==> src/rtl/click_sequence_decoder.sv <==
// Groups debounced press pulses that fall within a merge window into one
// multi-click event, presented through a registered valid/ready output.
module click_sequence_decoder #(
    parameter int unsigned WINDOW     = 2000000,
    parameter int unsigned TIMER_W    = 21,
    parameter int unsigned CLICK_W    = 2,
    parameter int unsigned MAX_CLICKS = 3
) (
    input  logic               clk,
    input  logic               rst,
    input  logic               press,
    input  logic               ev_ready,
    output logic               ev_valid,
    output logic [CLICK_W-1:0] ev_count,
    output logic               busy,
    output logic               overflow
);

    localparam logic [TIMER_W-1:0] TIMER_LAST = TIMER_W'(WINDOW - 1);
    localparam logic [CLICK_W-1:0] CLICK_MAX  = CLICK_W'(MAX_CLICKS);
    localparam logic [CLICK_W-1:0] CLICK_ONE  = CLICK_W'(1);

    typedef enum logic {
        IDLE    = 1'b0,
        COLLECT = 1'b1
    } state_e;

    state_e             state_q, state_d;
    logic [CLICK_W-1:0] clicks_q, clicks_d;
    logic [TIMER_W-1:0] timer_q, timer_d;
    logic               ev_valid_q, ev_valid_d;
    logic [CLICK_W-1:0] ev_count_q, ev_count_d;
    logic               busy_q, busy_d;
    logic               overflow_q, overflow_d;

    logic               emit;
    logic [CLICK_W-1:0] emit_count;

    always_ff @(posedge clk) begin
        if (rst) begin
            state_q    <= IDLE;
            clicks_q   <= '0;
            timer_q    <= '0;
            ev_valid_q <= 1'b0;
            ev_count_q <= '0;
            busy_q     <= 1'b0;
            overflow_q <= 1'b0;
        end else begin
            state_q    <= state_d;
            clicks_q   <= clicks_d;
            timer_q    <= timer_d;
            ev_valid_q <= ev_valid_d;
            ev_count_q <= ev_count_d;
            busy_q     <= busy_d;
            overflow_q <= overflow_d;
        end
    end

    always_comb begin
        state_d    = state_q;
        clicks_d   = clicks_q;
        timer_d    = timer_q;
        ev_valid_d = ev_valid_q;
        ev_count_d = ev_count_q;
        overflow_d = overflow_q;
        emit       = 1'b0;
        emit_count = '0;

        case (state_q)
            IDLE: begin
                if (press) begin
                    if (MAX_CLICKS == 1) begin
                        emit       = 1'b1;
                        emit_count = CLICK_ONE;
                    end else begin
                        clicks_d = CLICK_ONE;
                        timer_d  = '0;
                        state_d  = COLLECT;
                    end
                end
            end
            COLLECT: begin
                if (press && (clicks_q + CLICK_ONE == CLICK_MAX)) begin
                    emit       = 1'b1;
                    emit_count = CLICK_MAX;
                    clicks_d   = '0;
                    timer_d    = '0;
                    state_d    = IDLE;
                end else if (press) begin
                    clicks_d = clicks_q + CLICK_ONE;
                    timer_d  = '0;
                end else if (timer_q == TIMER_LAST) begin
                    emit       = 1'b1;
                    emit_count = clicks_q;
                    clicks_d   = '0;
                    timer_d    = '0;
                    state_d    = IDLE;
                end else begin
                    timer_d = timer_q + TIMER_W'(1);
                end
            end
            default: state_d = IDLE;
        endcase

        // An event is only replaced once the consumer has taken the old one.
        if (emit) begin
            if (!ev_valid_q || ev_ready) begin
                ev_valid_d = 1'b1;
                ev_count_d = emit_count;
            end else begin
                overflow_d = 1'b1;
            end
        end else if (ev_valid_q && ev_ready) begin
            ev_valid_d = 1'b0;
        end

        busy_d = (state_d == COLLECT);
    end

    assign ev_valid = ev_valid_q;
    assign ev_count = ev_count_q;
    assign busy     = busy_q;
    assign overflow = overflow_q;

endmodule

==> config.mk <==
export PLATFORM = asap7
export DESIGN_NAME = click_sequence_decoder
export DESIGN_NICKNAME = d
export VERILOG_FILES = /design/src/rtl/click_sequence_decoder.sv
export SDC_FILE = /design/constraint.sdc
export NUM_CORES = 1
export LEC_CHECK = 0
export ABC_AREA = 1
export BUFFER_PORTS_ARGS = -buffer_cell BUFx4_ASAP7_75t_R
export CORE_MARGIN = 0.75
export CORE_UTILIZATION = 65
export CORNER = BC
export CTS_CLUSTER_DIAMETER = 10
export DETAILED_ROUTE_END_ITERATION = 6
export GPL_TIMING_DRIVEN = 1
export PLACE_DENSITY_LB_ADDON = 0.05
export RECOVER_POWER = 100
export SETUP_SLACK_MARGIN = 50.0
export SYNTH_ARGS = -nofsm -noshare
export SYNTH_HDL_FRONTEND = slang
export SYNTH_SLANG_ARGS = --single-unit
==> constraint.sdc <==
# times in ps, capacitances in fF
create_clock -name clk -period 520 [get_ports clk]
set_clock_uncertainty 15 [all_clocks]
set_input_delay 0 -clock clk [delete_from_list [all_inputs] [get_ports clk]]
set_output_delay 0 -clock clk [all_outputs]
set_load 5 [all_outputs]
# After elaboration in Yosys (flattened, before gate mapping)
# Index checks and enable logic that the tools add are counted.
totals:
  register_bits: 28
  inputBits: 4
  output_inout_bits: 5
classes:
  add_sub_neg: 2
  eq_ne: 5
  muxes: 26
  n_bitwise: 2
  n_reduce_logical: 9
op_table:
  columns: ["op", "count"]
  rows:
  - ["two-way mux 21 bit", 4]
  - ["case mux 21 bit (2 select lines)", 1]
  - ["adder 21 x 1 -> 21 bit, second input constant", 1]
  - ["== test 21 bit, second input constant", 1]
  - ["two-way mux 2 bit", 8]
  - ["two-way mux 1 bit", 11]
  - ["AND reduction 2 bit", 4]
  - ["inequality test 4 x 2 -> 1 bit, second input constant", 1]
  - ["case mux 2 bit (2 select lines)", 1]
  - ["adder 2 x 1 -> 2 bit, second input constant", 1]
  - ["== test 2 bit, second input constant", 1]
  - ["logical AND 1 bit", 2]
  - ["inequality test 2 x 1 -> 1 bit, second input constant", 1]
  - ["inequality test 2 bit, second input constant", 1]
  - ["inverter 1 bit", 2]
  - ["case mux 1 bit (2 select lines)", 1]
  - ["nonzero test 2 bit", 1]
  - ["zero test 1 bit", 1]
  - ["logical OR 1 bit", 1]

# Depth between registers and ports, before layout
# Gate-level depths: netlist of the first run.
depth:
  word_depth: 7
  depth_mapped: 10

# Worst setup path before layout of the first run
# OpenSTA, ideal clock, no wires.
synth_path:
  kind: "reg2reg"
  from: "reg timer_q[19]"
  to: "reg timer_q[10]"
  t_arrival_ps: 179.3
  required_ps: 489.7
  path_slack_ps: 310.4
  stages_incl_launch_ff: 9
  n_path_buf: 1
  period_less_slack_ps: 209.6
  cell_sequence: "DFFHQNx1 -> NOR2x1 -> NAND2x1 -> NOR2x1 -> NAND3x2 -> NAND2x2 -> AO21x2 -> BUFx6f -> NOR2x2"
synth_via:
  elab_chain_cells: 5
synth_rtl:
  columns: ["element", "line_no", "rtl"]
  rows:
  - ["start: declaration", "30", "logic [TIMER_W-1:0] timer_q, timer_d;"]
  - ["start signal: assignment", "51", "timer_q <= timer_d;"]
  - ["== test 21 bit", "92", "end else if (timer_q == TIMER_LAST) begin"]
  - ["two-way mux 21 bit", "92", null]
  - ["two-way mux 21 bit", "89", "end else if (press) begin"]
  - ["two-way mux 21 bit", "83", "if (press && (clicks_q + CLICK_ONE == CLICK_MAX)) begin"]
  - ["case mux 21 bit (2 select lines)", "69", "case (state_q)"]
# No other way between the ends.
# A chain may end at the register's enable or synchronous reset.

# Worst setup path in the final report of the first run
layout_path:
  from: "reg timer_q[7]"
  to: "reg timer_q[17]"
layout_via:
  elab_chain_cells: 5
  word_cells_on_any_way: 6
  cone_classes: "add/sub: 1; eq/ne: 1; mux: 4"
layout_rtl:
  columns: ["element", "line_no"]
  rows:
  - ["adder 21 x 1 -> 21 bit or == test 21 bit (tied branches)", "99, 92"]
  - ["two-way mux 21 bit (*)", "92"]
  - ["two-way mux 21 bit (*)", "89"]
  - ["two-way mux 21 bit (*)", "83"]
  - ["case mux 21 bit (2 select lines) (*)", "69"]
# Every way passes the cells marked *; elsewhere a longest branch is shown, timed or not.

==> results of run 1 <==
## kinds of logic (layout without fill, tap and decap cells)
kind of cell,Yosys count,in the layout
buf+inv,33,50
xor+xnor,10,10
flops,28,28
compound gates,33,33
simple gates,91,91
## per-stage QoR
step	hold slack [ps]	worst slack (ps)	instance area, µm²	cells
2_1_floorplan	-1.34	310	26.0	195
3_3_place_gp	2.85	271	27.4	244
3_5_place_dp	3.28	266	27.4	244
4_1_cts	3.29	260	28.4	258
5_1_grt	3.40	183	28.3	258
6_report	3.20	200	28.3	258
## cells in the mapped netlist, drive strengths merged
cell type,instances,area (µm²)
NOR3,4,0.642
XOR2,6,0.962
XNOR2,4,0.642
AO21,10,0.889
OA21,3,0.306
DFFHQN,28,8.16
NOR2,43,5.10
NAND2,25,2.65
INV,28,1.30
NAND3,5,0.933
AOI21,11,1.28
AND3,4,0.350
OR4,5,0.510
AND4,1,0.102
AND2,2,0.175
OR2,2,0.175
BUF,5,0.773
OAI21,9,1.05
## worst max-delay path by stage
stage	to	from	cells past startpoint	slack [ps]
global placement	timer_q[20]	timer_q[7]	8	271
CTS	timer_q[17]	timer_q[19]	7	260
global route	timer_q[17]	timer_q[7]	8	183
detailed placement	timer_q[17]	timer_q[19]	7	266
finish	timer_q[17]	timer_q[7]	8	200
floorplan	timer_q[10]	timer_q[19]	8	310
## flip-flops by register name, summed over array words and instances (netlist names)
name      count
busy          1
overflow      1
ev_count      2
ev_valid      1
timer_q      21
clicks_q      2
## power by group through the flow
stage	logic (mW)	registers, mW	clock network (mW)
after CTS	0.0149	0.0832	0.0318
after global placement	0.0133	0.0864	0
final	0.0148	0.0832	0.0311
after floorplan	0.0129	0.0863	0
after global routing	0.0154	0.0833	0.0336
after detailed placement	0.0135	0.0864	0
## what timing repair did
action / in CTS / in global routing
hold buffers: 11 / 0
endpoints found under the setup margin: 0 / 0
gates resized for setup: 0 / 0
hold endpoints to repair: 9 / 0
## routing by layer
layer,up-vias,global-route usage (%)
M6,0,0
M5,0,2.66
M3,26,18.4
M2,784,17.1
M7,-,0
M4,10,1.54
M1,643,-
## cell type report
type,instances,area (µm²),share of cell area (%)
Sequential cell,28,8.16,28.9
Multi-Input combinational cell,134,15.6,55.4
Tap cell,46,1.34,4.75
Timing Repair Buffer,19,1.62,5.73
Inverter,28,1.27,4.49
Clock buffer,3,0.219,0.774
## critical path, cell delays in order (launching register included)
cell	delay (ps)
DFFHQNx1	55
INVx1	18
NOR2x1	11
NAND2x1	12
NOR2x1	16
NAND3x2	13
NAND2x1	15
AO21x1	119
AOI21x1	31
==> results.toml, run 1 <==
[worst_setup_path]
cp_max_fo = 20
r2r_start = "timer_q[7]"
critPathRequiredTime_ps = 535
worstSetupEndpointType = "flop"
path_class = "reg2reg"
worstPathArrival_ps = 335
rr_endpoint = "timer_q[17]"
critPathLaunchType = "flop"
reg2reg_slack_ps = 200
ff2ff_path_depth = 8

[power]
power_switching_mw = 0.0339
vdd_ir_drop_max_mv = 1.51
power.share.switching_pct = 26.2
pwr-share-comb_pct = 11.5
power_mw = 0.129
sequentialPowerShare_pct = 64.4
p_per_area_nw_per_um2 = 4570
p_int_mw = 0.0952
p_leak_nw = 16.0
clkPwrFrac_pct = 24.1

[cells_and_area]
antennaDiodeCount = 0
utilization_pct = 72.0
synthToLayoutAreaGrowth_pct = 8.63
nets = 218
fillers = 213
drive_gt1_share_pct = 33.5
mostFrequentLayoutCell = "DFFHQNx1"
final_cell_mix = "28 x DFFHQNx1, 26 x INVx1, 22 x NOR2x2"

[logic_synthesis]
yosys_warnings = 1
synth_cell_type_count = 26
synthAdderAreaFrac_pct = 0
synthSimpleGateAreaFrac_pct = 40.9
synth_comb_area_leader = "simple AND/OR/NAND/NOR gates"
synth_xor_area_share_pct = 6.17
synthesis.nets = 199
synth_cells = 195
synth_seq_cells = 28
syn_area_per_cell_um2 = 0.133
synthesis.area_um2 = 26.0
yosysSeqAreaShare_pct = 31.4
synth_compound_area_share_pct = 13.6

[routing]
vias_per_cell = 5.67
drt_iter0_markers = 29
wl_m3_um = 187
wirelength_um = 344
ant_nets = 0
wl_per_cell_um = 1.33
vias = 1463
m2Wirelength_um = 138
routed.top_layer = "M5"
dr_wl_m4_um = 9
drc = 0
first_pass_iters = 2

[hold_path]
min_path_type = "in2reg"
min_path_cells = 5
holdCritStartpoint = "press"
hold_end = "busy"

[floorplanning]
coreArea_um2 = 39.2
rows = 23
start_util_pct = 66.3
ios = 9
dieWidth_um = 7.83
die_y_um = 7.83
dieArea_um2 = 61.2

[global_routing]
grt_pass1_vias = 1532
overflow = 0
grt_max_degree = 21
track_usage_pct = 8.25
grt_first_pass_wirelength_um = 627

[run]
cap_viol_max_count = 0

[timing]
worst_pin_slew_ps = 285
setup_violations = 0
slew_violations = 0
fin_crit_sh_pct = 61.6
rsz0062_at_grt = "false"
max_slew_margin_pct = 10.9
hold_violations = 0
fin_crit_ps = 320
max_freq_ghz = 3.12
setup_tns_ps = 0

[run_status]
status = "finished, final reports clean"

[cts]
clk_pin_slew_ps = 33
cts_root_buf = "BUFx2"
cts_setup_buffers = 0
numCtsBuffers = 3
clock_path_buffers = 2
insertion_delay_ps = 38
cts_tree = "done"
cts_max_level = 1
clock_sinks = 28

[place]
dpl.hpwl_um = 275
io_buffers = 8
gp_congestion = 0.511
(Power assumes the default switching activity.)
==> run 2, diff against run 1 <==
--- a/config.mk
+++ b/config.mk
@@ -8,7 +8,7 @@
 export ABC_AREA = 1
 export BUFFER_PORTS_ARGS = -buffer_cell BUFx4_ASAP7_75t_R
 export CORE_MARGIN = 0.75
-export CORE_UTILIZATION = 65
+export CORE_UTILIZATION = 55
 export CORNER = BC
 export CTS_CLUSTER_DIAMETER = 10
 export DETAILED_ROUTE_END_ITERATION = 6
==> constraint.sdc (replaced) <==
# times in ps, capacitances in fF
create_clock -name clk -period 290 [get_ports clk]
set_clock_uncertainty 15 [all_clocks]
set_input_delay 0 -clock clk [delete_from_list [all_inputs] [get_ports clk]]
set_output_delay 0 -clock clk [all_outputs]
set_load 5 [all_outputs]
==> results.toml, run 2 (synthesis results as in run 1) <==
[run_status]
status = "finished, final reports clean"

[place]
dpl_cell_area_um2 = 27.7
dpl.hpwl_um = 284
dp_slack_ps = 65.7
io_buffers = 8
gp_congestion = 0.538

[worst_setup_path]
critPathCapture = "timer_q[6]"
critPathRequiredTime_ps = 303
reg2reg_slack_ps = 42
critPathLaunchType = "flop"
cp_max_fo = 11
critPathSlowestCell = "DFFHQNx1"
worstSetupEndpointType = "flop"
worst-path-stages = 9
slowest_delay_ps = 61
path_cells = "NAND2x2 -> INVx1 -> NAND2x2 -> NOR2x1 -> NAND3x2 -> NAND2x1 -> AO21x2 -> BUFx2 -> NOR2x2"
crit_buf_inv = 2
worstPathArrival_ps = 261
startpoint = "timer_q[13]"
r2r_start = "timer_q[13]"
rr_endpoint = "timer_q[6]"
cpLargestDelayFamily = "simple AND/OR/NAND/NOR gates"
ff2ff_path_depth = 9
path_class = "reg2reg"
cp_common_cell = "NAND2x2"

[timing]
setup_violations = 0
fin_crit_ps = 248
rsz0062_at_grt = "false"
max_slew_margin_pct = 73.3
setup_tns_ps = 0
slew_violations = 0
postLayoutSetupSlackWorst_ps = 42.1
hold_violations = 0
worst_pin_slew_ps = 85.4
max_freq_ghz = 4.03
fin_crit_sh_pct = 85.5

[cells_and_area]
final_cell_mix = "28 x DFFHQNx1, 26 x INVx1, 22 x NOR2x1"
largest_register_ffs = 21
antennaDiodeCount = 0
regMostFlops = "timer_q"
mostFrequentLayoutCell = "DFFHQNx1"
drive_gt1_share_pct = 34.7
synthToLayoutAreaGrowth_pct = 10.2
final_area_um2 = 28.7
nets = 221
utilization_pct = 61.9
fillers = 245

[global_routing]
track_usage_pct = 7.07
grt_max_degree = 16
grt_first_pass_wirelength_um = 628
overflow = 0
grt_pass1_vias = 1504

[power]
p_per_area_nw_per_um2 = 8480
power_mw = 0.243
p_leak_nw = 16.4
vdd_ir_drop_max_mv = 2.11

[routing]
vias_per_cell = 5.70
wl_per_cell_um = 1.31
ant_nets = 0
first_pass_iters = 2
vias = 1515
drt_iter0_markers = 14
drc = 0
wirelength_um = 349

[floorplanning]
start_util_pct = 56.2
dieArea_um2 = 70.2
dieWidth_um = 8.38
ios = 9
die_y_um = 8.38
rows = 25
coreArea_um2 = 46.3

[cts]
clock_path_buffers = 2
insertion_delay_ps = 38
cts_setup_buffers = 0
cts_tree = "done"
numCtsBuffers = 3
clk_pin_slew_ps = 35
clock_sinks = 28
cts_root_buf = "BUFx2"
cts_max_level = 1

[hold_path]
min_path_type = "in2reg"

[run]
cap_viol_max_count = 0
[run 2: cell types whose count changed in the layout (fill, tap and decap cells not counted), sizes merged]
cell / change
BUF: +4
[run 2: area by class of cell]
class	count	area, µm²	share of cell area (%)
flip-flops and latches	28	8.16	28.5
multi-input cells	134	15.6	54.4
well taps	50	1.46	5.09
inverters	28	1.27	4.43
clock buffers	4	0.335	1.17
repair buffers	22	1.84	6.41
[run 2: repair_timing]
item                                   in CTS  in global routing
endpoints found under the hold margin      19                  0
hold buffers                               12                  0
gates resized for setup                     0                  0
[run 2: worst min-delay path by stage]
| stage | from | to | slack, ps | cells past startpoint |
|---|---|---|---|---|
| 5_1_grt | press | busy | 0.4 | 5 |
| 4_1_cts | press | clicks_q[0] | 2 | 6 |
| 2_1_floorplan | press | clicks_q[1] | -1 | 3 |
| 3_5_place_dp | rst | ev_count[1] | 3 | 2 |
| 6_report | press | busy | 0.2 | 5 |
| 3_3_place_gp | rst | overflow | 3 | 2 |
[run 2: worst reg2reg max path: stages, from the launching register on]
cell,delay (ps)
DFFHQNx1,61
NAND2x2,17
INVx1,12
NAND2x2,10
NOR2x1,13
NAND3x2,13
NAND2x1,15
AO21x2,22
BUFx2,43
NOR2x2,16
[run 2: routing by layer]
| metal | up-vias | track usage [%] | wire (µm) |
|---|---|---|---|
| M1 | 651 | - | - |
| M2 | 809 | 15.4 | 137 |
| M3 | 45 | 15.3 | 186 |
| M4 | 10 | 1.26 | 16 |
| M5 | 0 | 2.02 | 8 |
| M6 | 0 | 0 | 0 |
| M7 | - | 0 | 0 |
[run 2: power by group]
group / internal, mW / switching, mW
sequential: 0.147 / 0.00258
combinational: 0.0102 / 0.0166
clock: 0.0225 / 0.0445
[run 2: through the flow]
stage          hold WS (ps)  cells
2_1_floorplan         -1.34    195
3_3_place_gp           3.18    250
3_5_place_dp           3.30    250
4_1_cts                2.00    266
5_1_grt               0.384    266
6_report              0.193    266
